## config.mk

```make
export PLATFORM = ihp-sg13g2
export DESIGN_NAME = lcd_pattern_source
export DESIGN_NICKNAME = d
export VERILOG_FILES = /design/src/rtl/lcd_pattern_source.sv
export SDC_FILE = /design/constraint.sdc
export NUM_CORES = 1
export LEC_CHECK = 0
export BUFFER_PORTS_ARGS = -buffer_cell sg13g2_buf_2
export CAP_MARGIN = 20
export CELL_PAD_IN_SITES_DETAIL_PLACEMENT = 1
export CELL_PAD_IN_SITES_GLOBAL_PLACEMENT = 1
export CORE_MARGIN = 20
export CORE_UTILIZATION = 44
export CTS_BUF_LIST = sg13g2_buf_4 sg13g2_buf_8 sg13g2_buf_16
export CTS_CLUSTER_SIZE = 5
export DETAILED_ROUTE_END_ITERATION = 7
export GPL_ROUTABILITY_DRIVEN = 0
export GPL_TIMING_DRIVEN = 0
export PLACE_DENSITY = 0.89
export SETUP_SLACK_MARGIN = 0.2
export SYNTH_ARGS = -nofsm -noshare
export SYNTH_HDL_FRONTEND = slang
export SYNTH_SLANG_ARGS = --single-unit
```

## constraint.sdc

```tcl
create_clock -name Clock -period 2.6 [get_ports Clock]
set_input_delay 0.52 -clock Clock [delete_from_list [all_inputs] [get_ports Clock]]
set_output_delay 0.52 -clock Clock [all_outputs]
set_load 0.01 [all_outputs]
```

## src/rtl/lcd_pattern_source.sv

```systemverilog
// lcd_pattern_source: test-pattern pixel source feeding the LCD data controller.
// Produces 24-bit RGB for the coordinate currently presented by the controller,
// one Clock after the coordinate changes. Pattern selection, frame counter and
// bouncing-box motion update together on the last pixel of each frame.
//
// Ports:
//   Clock, Reset        50 MHz clock, synchronous active-high reset
//   iClock_en           25 MHz pixel enable (alternate cycles)
//   iCoord_X/Y          active-area coordinates from the controller
//   iH_Count/iV_Count   raw counts, used only to detect the frame boundary
//   iMode               requested pattern (0 bars, 1 box, 2 checker, 3 gradient)
//   iSpeed              box step in pixels per frame
//   oRed/oGreen/oBlue   pixel colour
//   oMode               pattern currently displayed
//   oFrame_count        completed-frame counter
module lcd_pattern_source #(
  parameter int unsigned H_LINE    = 1056,
  parameter int unsigned V_LINE    = 525,
  parameter int unsigned H_ACTIVE  = 800,
  parameter int unsigned V_ACTIVE  = 480,
  parameter int unsigned BOX_SIZE  = 64,
  parameter int unsigned BAR_WIDTH = 100
) (
  input  logic        Clock,
  input  logic        Reset,
  input  logic        iClock_en,
  input  logic [9:0]  iCoord_X,
  input  logic [9:0]  iCoord_Y,
  input  logic [10:0] iH_Count,
  input  logic [9:0]  iV_Count,
  input  logic [1:0]  iMode,
  input  logic [3:0]  iSpeed,
  output logic [7:0]  oRed,
  output logic [7:0]  oGreen,
  output logic [7:0]  oBlue,
  output logic [1:0]  oMode,
  output logic [15:0] oFrame_count
);

  localparam int unsigned X_LIM = H_ACTIVE - BOX_SIZE;
  localparam int unsigned Y_LIM = V_ACTIVE - BOX_SIZE;

  typedef enum logic [1:0] {
    S_BARS  = 2'd0,
    S_BOX   = 2'd1,
    S_CHECK = 2'd2,
    S_GRAD  = 2'd3
  } state_e;

  state_e      state_q, state_d;
  logic [15:0] frame_q, frame_d;
  logic [9:0]  box_x_q, box_x_d;
  logic [9:0]  box_y_q, box_y_d;
  logic        dir_x_q, dir_x_d;   // 1 = moving right
  logic        dir_y_q, dir_y_d;   // 1 = moving down
  logic [23:0] rgb_q, rgb_d;

  logic        frame_end_c;
  logic [10:0] step_x_c, step_y_c;
  logic [2:0]  bar_idx_c;
  logic        active_c, in_box_c, check_c;
  logic [23:0] pixel_c;

  // One axis of box motion; returns {new_forward_dir, new_position}.
  // The 11-bit sum keeps the limit compare free of wrap-around.
  function automatic logic [10:0] step_axis(input logic [9:0] pos, input logic fwd,
                                            input logic [3:0] spd, input logic [9:0] lim);
    logic [10:0] sum;
    sum = {1'b0, pos} + {7'd0, spd};
    if (fwd) begin
      if (sum >= {1'b0, lim}) step_axis = {1'b0, lim};
      else                    step_axis = {1'b1, sum[9:0]};
    end else begin
      if (pos <= {6'd0, spd}) step_axis = {1'b1, 10'd0};
      else                    step_axis = {1'b0, pos - {6'd0, spd}};
    end
  endfunction

  assign frame_end_c = iClock_en && (iH_Count == 11'(H_LINE - 1)) &&
                       (iV_Count == 10'(V_LINE - 1));

  // State register
  always_ff @(posedge Clock) begin
    if (Reset) state_q <= S_BARS;
    else       state_q <= state_d;
  end

  // Next state: requested mode is taken only at the frame boundary
  always_comb begin
    state_d = state_q;
    if (frame_end_c) state_d = state_e'(iMode);
  end

  // Output decode
  always_comb begin
    oMode = state_q;
  end

  // Frame counter and box motion
  always_comb begin
    step_x_c = step_axis(box_x_q, dir_x_q, iSpeed, 10'(X_LIM));
    step_y_c = step_axis(box_y_q, dir_y_q, iSpeed, 10'(Y_LIM));
    frame_d  = frame_q;
    box_x_d  = box_x_q;
    box_y_d  = box_y_q;
    dir_x_d  = dir_x_q;
    dir_y_d  = dir_y_q;
    if (frame_end_c) begin
      frame_d = frame_q + 16'd1;
      box_x_d = step_x_c[9:0];
      dir_x_d = step_x_c[10];
      box_y_d = step_y_c[9:0];
      dir_y_d = step_y_c[10];
    end
  end

  // Pattern generation for the coordinate currently presented
  always_comb begin
    bar_idx_c = 3'd7;
    // Descending scan: the smallest bar whose upper bound exceeds X wins
    for (int k = 6; k >= 0; k--) begin
      if (iCoord_X < 10'((k + 1) * BAR_WIDTH)) bar_idx_c = 3'(k);
    end
    active_c = (iCoord_X < 10'(H_ACTIVE)) && (iCoord_Y < 10'(V_ACTIVE));
    in_box_c = (iCoord_X >= box_x_q) &&
               ({1'b0, iCoord_X} < ({1'b0, box_x_q} + 11'(BOX_SIZE))) &&
               (iCoord_Y >= box_y_q) &&
               ({1'b0, iCoord_Y} < ({1'b0, box_y_q} + 11'(BOX_SIZE)));
    check_c  = iCoord_X[5] ^ iCoord_Y[5] ^ frame_q[5];
    pixel_c  = 24'h000000;
    if (active_c) begin
      unique case (state_q)
        S_BARS: begin
          unique case (bar_idx_c)
            3'd0: pixel_c = 24'hFFFFFF;
            3'd1: pixel_c = 24'hFFFF00;
            3'd2: pixel_c = 24'h00FFFF;
            3'd3: pixel_c = 24'h00FF00;
            3'd4: pixel_c = 24'hFF00FF;
            3'd5: pixel_c = 24'hFF0000;
            3'd6: pixel_c = 24'h0000FF;
            3'd7: pixel_c = 24'h000000;
          endcase
        end
        S_BOX:   pixel_c = in_box_c ? 24'hFF0000 : 24'h000040;
        S_CHECK: pixel_c = check_c ? 24'hFFFFFF : 24'h000000;
        S_GRAD:  pixel_c = {iCoord_X[9:2], iCoord_Y[8:1], frame_q[7:0]};
      endcase
    end
    // Load on the off-phase so the value is stable when the controller samples
    rgb_d = iClock_en ? rgb_q : pixel_c;
  end

  // Datapath registers
  always_ff @(posedge Clock) begin
    if (Reset) begin
      frame_q <= '0;
      box_x_q <= '0;
      box_y_q <= '0;
      dir_x_q <= 1'b1;
      dir_y_q <= 1'b1;
      rgb_q   <= '0;
    end else begin
      frame_q <= frame_d;
      box_x_q <= box_x_d;
      box_y_q <= box_y_d;
      dir_x_q <= dir_x_d;
      dir_y_q <= dir_y_d;
      rgb_q   <= rgb_d;
    end
  end

  assign oRed         = rgb_q[23:16];
  assign oGreen       = rgb_q[15:8];
  assign oBlue        = rgb_q[7:0];
  assign oFrame_count = frame_q;

endmodule
```

==> results of run 1 <==
cell usage in the layout (no fill, tap or decap), types with 40 or more instances in the layout:
master / instances
buf_2: 87
tiehi: 64
nand2_1: 80
buf_1: 105
nor2_1: 91
nand3_1: 43
dfrbpq_1: 64
a21oi_1: 58
nor3_1: 40
o21ai_1: 66
power breakdown:
group | total, mW | internal (mW) | switching (mW)
Combinational | 0.197 | 0.0738 | 0.123
Sequential | 1.35 | 1.34 | 0.00438
Clock | 1.30 | 0.919 | 0.378
Total | 2.84 | 2.34 | 0.505
sequential cells by signal, indices dropped and copies added (netlist names):
name	count
rgb_q	24
box_x_q	10
dir_y_q	1
box_y_q	10
dir_x_q	1
oFrame_count	16
oMode	2
worst max path at each step:
stage                 from          endpoint  slack [ns]
3_3_place_gp   iH_Count[0]  oFrame_count[15]        0.20
2_1_floorplan  iH_Count[0]  oFrame_count[15]        0.52
3_5_place_dp   iV_Count[8]        box_y_q[0]        0.05
5_1_grt        iV_Count[8]  oFrame_count[15]        0.19
4_1_cts        iH_Count[0]        box_y_q[0]        0.29
6_report       iH_Count[0]  oFrame_count[15]        0.33
per-stage QoR:
stage / std cells / hold slack (ns) / power [mW] / worst slack (ns) / util
finish: 966 / 0.299 / 2.84 / 0.327 / 0.561
detailed placement: 949 / 0.296 / 1.55 / 0.0471 / 0.524
global placement: 905 / 0.289 / 1.54 / 0.203 / 0.509
global route: 966 / 0.324 / 2.91 / 0.187 / 0.561
floorplan: 820 / 0.305 / 1.47 / 0.519 / -
CTS: 966 / 0.303 / 2.85 / 0.294 / 0.560
layer usage:
| metal | vias up | wire [µm] |
|---|---|---|
| Metal1 | 3034 | - |
| Metal2 | 2872 | 15300 |
| Metal3 | 189 | 10600 |
| Metal4 | 0 | 925 |
| Metal5 | - | 0 |
cell families (layout without fill, tap and decap cells):
group	count (synthesis)	in the layout
other cells	1	64
xor+xnor	30	30
mux	3	3
flops	64	64
compound gates	181	181
simple gates	379	379
buf+inv	99	245
final cells by class:
class                   count  area [µm²]  share of cell area
tie cells                  64         464              0.0395
repair buffers            129        1090              0.0928
multi-input cells         593        5650               0.481
clock buffers              17         749              0.0638
plain buffers              63         461              0.0392
flip-flops and latches     64        3140               0.267
inverters                  36         196              0.0167
tightest hold or removal path, stage by stage (launching register included):
cell and delay [ns]:
dfrbpq_1 0.17, nand2_1 0.03, nand3_1 0.05
==> results_dict.tcl, run 1 <==
set metrics [dict create \
    drc 0 \
    final_area_um2 11800 \
    die_x_um 187 \
    antenna_cells 0 \
    startpoint_type "input port" \
    fillers 1607 \
    place_area_um2 11000 \
    fin_crit_sh 0.874 \
    ant_nets 0 \
    fmax_ghz 0.440 \
    leakagePower_nw 517 \
    relSlewSlack 0.803 \
    tap_cells 0 \
    grt_pass1_wl_um 41300 \
    rr_worst_depth 11 \
    core.rowCount 38 \
    synth_comb_area_leader "simple AND/OR/NAND/NOR gates" \
    drive_above_1_share 0.115 \
    drtIter0Drc 337 \
    io-pin-count 92 \
    metal4_usage 0.00144 \
    drt-total-wl_um 26800 \
    fp.dieH_um 187 \
    first_pass_iters 4 \
    grt_setup_unrepaired "true" \
    synth-seq-cells 64 \
    hold_class "reg -> reg" \
    initial_core_util 0.451 \
    h-tree-depth 4 \
    outcome "complete, but fails checks" \
    use_metal3 0.148 \
    critPathBufInv 2 \
    vdd_drop_max_mv 9.94 \
    setup-tns-final_ns 0 \
    synth_top_area_share 0.332 \
    netlist_top_cells_count "nor2_1 (91), nand2_1 (80), o21ai_1 (66)" \
    grt_max_degree 17 \
    crit_family "simple AND/OR/NAND/NOR gates" \
    synth_area_um2 9450 \
    crit_slowest_cell "nor4_2" \
    finalCriticalPeriod_ns 2.27 \
    busiest_layer "Metal2" \
    hold_path_end "rgb_q[16]" \
    hp-start "rgb_q[16]" \
    grt_use_total 0.103 \
    synthSimpleGateAreaFrac 0.353 \
    path_depth 10 \
    violations "fanout limit" \
    numCtsBuffers 17 \
    reg2reg_to "rgb_q[6]" \
    tightest_slew_ns 0.495 \
    yosysTopAreaCell "dfrbpq_1" \
    reg2reg_from "box_x_q[7]" \
    crit_top_cell "nand4_1" \
    clock_skew_ns 0.00465 \
    io_buffer_count 85 \
    ys.flop_type "dfrbpq_1" \
    hpwl_um 20400 \
    syn_to_final_growth_pct 24.4 \
    cts_resized 0 \
    viasPerCell 6.31 \
    hold_depth 2 \
    yosysWarnings 1 \
    worst_ep_arrival_time_ns 2.43 \
    cts_root_buf "buf_8" \
    slew_violations 0 \
    synth_compound_area_frac 0.193 \
    muxShareOfSynthArea 0.00576 \
    clockBufferDepth 2 \
    cap_violations 0 \
    coreArea_um2 21000 \
    dieArea_um2 34800 \
    antenna_found_initial 0 \
    setup_viol 0 \
    r2r_slack_ns 0.70 \
    path_class "in -> reg" \
    power_density_nw_per_um2 242 \
    cts_tree "built" \
    holdBufCountCts 0 \
    grt_pass1_vias 6139 \
    synth_most_common_cell "nor2_1" \
    grt_overflow 0 \
    insertion_delay_ns 0.29 \
    ys_types 30 \
    wire_per_inst_um 27.7 \
    post_synth_main_area_contributors "dfrbpq_1 (33%), nor2_1 (7.0%), o21ai_1 (6.3%), nand2_1 (6.1%), a21oi_1 (5.6%)" \
    num-nets-final 1018 \
    slowest_delay_ns 0.32 \
    syn_inst 757 \
    endpoint_kind "register" \
    finalHoldViolCount 0 \
    required_ns 2.76 \
    crit_chain "buf_2, and4_1, nand4_1, nor4_2, nand4_1, buf_2, nor4_2, nand4_1, or3_1, a21oi_2" \
    gr-usage-metal2 0.279 \
    synth_xor_area_frac 0.0461 \
    cts_setup_buffers 0 \
    path_max_fanout 5 \
    vias 6095 \
    cts.sinks 64 \
    seq_area_frac_synth 0.332 \
    synth_area_per_cell_um2 12.5 \
    drv_fanout 1 \
    path_clk_slew_ns 0.03 \
]
Note: power is estimated with default switching activity, not from simulation.
==> inputs of run 2 (changes only) <==
--- a/config.mk
+++ b/config.mk
@@ -9,6 +9,7 @@
 export CAP_MARGIN = 20
 export CELL_PAD_IN_SITES_DETAIL_PLACEMENT = 1
 export CELL_PAD_IN_SITES_GLOBAL_PLACEMENT = 1
+export CORE_ASPECT_RATIO = 1.2
 export CORE_MARGIN = 20
 export CORE_UTILIZATION = 44
 export CTS_BUF_LIST = sg13g2_buf_4 sg13g2_buf_8 sg13g2_buf_16
==> run 2 against run 1 <==
Compared with the run above:
- the flow still finishes with violations (fanout limit)
- clock power about the same
- count of clock-buffer cells in the layout did not move
- critical path type unchanged
- routed wire length is 3.3% higher
- sequential cell count unchanged
- non-clock buffer count grew 1
- fmax fell by 0.38%
- sequential share of layout area about the same
- largest cell class unchanged
- die area grew 0.14%
- critical path depth is 1 higher
- combinational power increased by 2%
- worst hold slack got worse by 0.0013 ns
- power up 0.20%
==> results_dict.tcl, run 2 (synthesis results as in run 1) <==
set metrics [dict create \
    grt_max_degree 17 \
    cts_setup_buffers 0 \
    switchingPower_mw 0.511 \
    startpoint_type "input port" \
    path_clk_slew_ns 0.03 \
    final_util 0.568 \
    viasPerCell 6.31 \
    path_max_fanout 5 \
    wl_metal2_um 15600 \
    regMostFlops "rgb_q" \
    cts_tree "built" \
    vias 6102 \
    h-tree-depth 4 \
    cap_violations 0 \
    clockBufferDepth 2 \
    dieArea_um2 34800 \
    cts.sinks 64 \
    grt_use_total 0.107 \
    drt-total-wl_um 27700 \
    final_cell_mix "buf_1 (105), nor2_1 (91), buf_2 (88)" \
    reg2reg_from "box_y_q[1]" \
    critPathLaunch "iV_Count[8]" \
    crit_slowest_cell "nor4_2" \
    fillers 1564 \
    seq_power_share 0.474 \
    coreArea_um2 20700 \
    io_buffer_count 85 \
    outcome "complete, but fails checks" \
    finalHoldViolCount 0 \
    grt_setup_unrepaired "false" \
    initial_core_util 0.457 \
    fmax_ghz 0.438 \
    first_pass_iters 4 \
    endpoint_kind "register" \
    num-nets-final 1019 \
    layout_commonest_cell "buf_1" \
    dp_cells 949 \
    grt_pass1_vias 6185 \
    required_ns 2.76 \
    vdd_drop_max_mv 4.34 \
    hp-start "rgb_q[18]" \
    antenna_found_initial 0 \
    violations "fanout limit" \
    final_area_um2 11800 \
    fp.dieH_um 201 \
    dr_wl_metal3_um 10900 \
    drive_above_1_share 0.115 \
    wire_per_inst_um 28.6 \
    path_class "in -> reg" \
    cts_resized 0 \
    largest_register_ffs 24 \
    worst_ep_arrival_time_ns 2.45 \
    io-pin-count 92 \
    p_clk_frac 0.456 \
    slowest_delay_ns 0.31 \
    relSlewSlack 0.805 \
    tightest_slew_ns 0.489 \
    p_int_mw 2.34 \
    slew_violations 0 \
    hold_class "reg -> reg" \
    setup-tns-final_ns 0 \
    switching_share 0.179 \
    ant_nets 0 \
    drtIter0Drc 382 \
    insertion_delay_ns 0.30 \
    holdBufCountCts 0 \
    critPathBufInv 3 \
    clock_skew_ns 0.0170 \
    fin_crit_sh 0.877 \
    crit_chain "buf_2, nor4_2, nand4_1, nor4_2, nand4_1, buf_2, nor4_2, nand4_1, buf_2, or3_1, a21oi_2" \
    drv_fanout 1 \
    die_x_um 174 \
    place_area_um2 11000 \
    fin_cells 967 \
    finalCriticalPeriod_ns 2.28 \
    leakagePower_nw 505 \
    hpwl_um 20800 \
    setup_viol 0 \
    regArea_um2 3140 \
    multi_input_comb_area_um2 5650 \
    drc 0 \
    syn_to_final_growth_pct 24.4 \
    cts_root_buf "buf_8" \
    power_density_nw_per_um2 242 \
    core.rowCount 41 \
    grt_overflow 0 \
    tap_cells 0 \
    crit_family "simple AND/OR/NAND/NOR gates" \
    grt_pass1_wl_um 43000 \
    wl_metal4_um 1210 \
    numCtsBuffers 17 \
    antenna_cells 0 \
    p_comb_frac 0.070 \
]
==> run 2: metrics by stage <==
stage               hold slack, ns  setup WS, ns  power [mW]
floorplan                    0.305         0.519        1.47
global placement             0.289        0.0164        1.54
detailed placement           0.295      -0.00310        1.55
CTS                          0.302         0.254        2.85
global route                 0.317         0.203        2.92
finish                       0.298         0.319        2.85
==> run 2: layer usage <==
| layer | track usage | part of all wire | vias up |
|---|---|---|---|
| Metal1 | - | - | 3036 |
| Metal4 | 0.00400 | 0.044 | 2 |
| Metal2 | 0.298 | 0.56 | 2873 |
| Metal3 | 0.148 | 0.39 | 191 |
| Metal5 | 0 | 0.000072 | - |
==> run 2: area by class of cell <==
cell class / count / share of cell area
Inverter: 36 / 0.0167
Timing Repair Buffer: 130 / 0.0936
Clock buffer: 17 / 0.0638
Tie cell: 64 / 0.0395
Multi-Input combinational cell: 593 / 0.480
Buffer: 63 / 0.0392
Sequential cell: 64 / 0.267
==> run 2: worst register-to-register path, delay by kind of cell, from the launching register on <==
kind	cells	stage delay, ns
compound gates	7	1.06
buf+inv	3	0.41
flops	1	0.17
simple gates	1	0.12
==> run 2: power by group through the flow <==
stage | combinational [mW] | sequential (mW) | clock (mW)
finish | 0.201 | 1.35 | 1.30
CTS | 0.196 | 1.35 | 1.31
global placement | 0.178 | 1.36 | 0
detailed placement | 0.191 | 1.36 | 0
floorplan | 0.109 | 1.36 | 0
global route | 0.222 | 1.35 | 1.35
==> run 2: worst paths after layout <==
check	endpoint	cells after the start	slack, ns
worst max register to register	box_y_q[3]	11	0.70
worst max-delay path	oFrame_count[15]	11	0.32
worst min-delay path	rgb_q[18]	2	0.30
worst min register to register	rgb_q[18]	2	0.30
==> inputs of run 3 (changes only) <==
--- a/config.mk
+++ b/config.mk
@@ -16,7 +16,6 @@
 export CTS_CLUSTER_SIZE = 5
 export DETAILED_ROUTE_END_ITERATION = 7
 export GPL_ROUTABILITY_DRIVEN = 0
-export GPL_TIMING_DRIVEN = 0
 export PLACE_DENSITY = 0.89
 export SETUP_SLACK_MARGIN = 0.2
 export SYNTH_ARGS = -nofsm -noshare
==> run 3 against run 2 <==
Compared with the run above:
- the run still ends with fanout limit unresolved
- register-to-register slack better by 0.06 ns
- clock skew hardly changed
- sequential cell count is the same
- non-clock buffer count fell by 48
- first-iteration DRC count rose by 33%
- routed wire length shrank 2.9%
- sequential power hardly changed
- critical path type unchanged
==> results_dict.tcl, run 3 (synthesis results as in run 1) <==
set metrics [dict create \
    drtIter0Drc 508 \
    numCtsBuffers 17 \
    path_class "in -> reg" \
    finalPower_mw 2.84 \
    crit_family "simple AND/OR/NAND/NOR gates" \
    core.rowCount 41 \
    io_buffer_count 91 \
    grt_overflow 0 \
    worst_slack_ns 0.379 \
    viasPerCell 6.63 \
    p_comb_frac 0.068 \
    p_int_mw 2.34 \
    h-tree-depth 4 \
    antenna_cells 0 \
    final_cell_mix "buf_2 (92), nor2_1 (91), nand2_1 (80)" \
    cts_root_buf "buf_8" \
    cts.sinks 64 \
    wl_metal4_um 1710 \
    outcome "complete, but fails checks" \
    layout_commonest_cell "buf_2" \
    drc 0 \
    rr_worst_depth 9 \
    fin_cells 919 \
    grt_use_total 0.104 \
    dp_cells 900 \
    num-nets-final 971 \
    first_pass_iters 5 \
    finalCriticalPeriod_ns 2.22 \
    cts_resized 0 \
    cap_violations 0 \
    largest_register_ffs 24 \
    hold_class "reg -> reg" \
    seq_power_share 0.475 \
    vdd_drop_max_mv 4.41 \
    grt_setup_unrepaired "false" \
    coreArea_um2 20700 \
    critPathBufInv 2 \
    crit_slowest_cell "nand4_1" \
    die_x_um 174 \
    setup_viol 0 \
    clock_skew_ns 0.0166 \
    worst_ep_arrival_time_ns 2.39 \
    startpoint_type "input port" \
    power_density_nw_per_um2 249 \
    grt_pass1_wl_um 41200 \
    grt_pass1_vias 5958 \
    required_ns 2.77 \
    hold_depth 2 \
    io-pin-count 92 \
    p_clk_frac 0.457 \
    wl_metal2_um 15200 \
    slowest_delay_ns 0.31 \
    reg2reg_from "box_y_q[1]" \
    insertion_delay_ns 0.30 \
    path_max_fanout 4 \
    setup-tns-final_ns 0 \
    hold_path_end "rgb_q[17]" \
    path_depth 10 \
    antenna_found_initial 0 \
    violations "fanout limit" \
    switchingPower_mw 0.504 \
    r2r_slack_ns 0.76 \
    clockBufferDepth 2 \
    drive_above_1_share 0.125 \
    endpoint_kind "register" \
    reg2reg_to "box_y_q[1]" \
    relSlewSlack 0.817 \
    switching_share 0.178 \
    ant_nets 0 \
    drv_fanout 1 \
    path_clk_slew_ns 0.03 \
    grt_max_degree 17 \
    pre_cts_ws_ns 0.0561 \
    leakagePower_nw 524 \
    finalHoldViolCount 0 \
    fmax_ghz 0.450 \
    fp.dieH_um 201 \
    crit_chain "buf_2, nor4_2, nand4_1, nor4_2, nand4_1, buf_2, nor4_2, nand4_1, or3_1, a21oi_2" \
    dieArea_um2 34800 \
    regMostFlops "rgb_q" \
    dr_wl_metal3_um 9960 \
    fin_crit_sh 0.854 \
    drt-total-wl_um 26900 \
    cts_tree "built" \
    hp-start "rgb_q[17]" \
    vias 6089 \
    final_util 0.552 \
    tightest_slew_ns 0.458 \
    syn_to_final_growth_pct 20.8 \
    slew_violations 0 \
    hpwl_um 21100 \
    tap_cells 0 \
    wire_per_inst_um 29.2 \
    initial_core_util 0.457 \
]
==> run 3: cell count changes in the layout (fill, tap and decap cells not counted) <==
cell	before	now
buf_1	105	53
buf_2	88	92
==> run 3: power by group through the flow <==
stage / sequential [mW] / combinational [mW] / clock [mW]
6_report: 1.35 / 0.193 / 1.30
5_1_grt: 1.35 / 0.212 / 1.35
4_1_cts: 1.35 / 0.188 / 1.32
3_5_place_dp: 1.36 / 0.186 / 0
3_3_place_gp: 1.36 / 0.177 / 0
2_1_floorplan: 1.36 / 0.109 / 0
==> run 3: worst register-to-register path: cells and delay by family, from the launching register on <==
kind                   cells  stage delay, ns
AO/OA/AOI/OAI              7            1.13
flip-flops                 1            0.27
AND/OR/NAND/NOR            1            0.13
buffers and inverters      1            0.18
==> run 3: area by class of cell <==
type	instances	area [µm²]
Fill cell	1577	9270
Multi-Input combinational cell	593	5650
Sequential cell	64	3140
Timing Repair Buffer	145	1220
Clock buffer	17	749
Tie cell	64	464
Inverter	36	196
==> run 3: stage by stage <==
stage	hold WS (ns)	area [µm²]
final	0.301	11400
after global routing	0.325	11400
after CTS	0.305	11400
after floorplan	0.305	9900
after detailed placement	0.297	10600
after global placement	0.293	10600
==> run 3: timing repair <==
action                     4_1_cts  5_1_grt
setup buffers                    0        2
setup endpoints to repair        0        1
hold buffers                     0        0
==> run 3: how the worst max path moves through the flow <==
stage | from | to | slack [ns]
global placement | iH_Count[8] | oFrame_count[15] | 0.18
detailed placement | iH_Count[8] | oFrame_count[15] | 0.06
floorplan | iH_Count[0] | oFrame_count[15] | 0.52
CTS | iH_Count[8] | oFrame_count[15] | 0.35
global route | iV_Count[8] | oFrame_count[15] | 0.30
finish | iV_Count[8] | oFrame_count[15] | 0.38
==> run 3: metal layers <==
| layer | track usage | share of wire | up-vias |
|---|---|---|---|
| Metal2 | 0.303 | 0.56 | 2876 |
| Metal4 | 0.00293 | 0.064 | 2 |
| Metal3 | 0.132 | 0.37 | 273 |
| Metal5 | 0 | 0.00074 | - |
| Metal1 | - | - | 2938 |
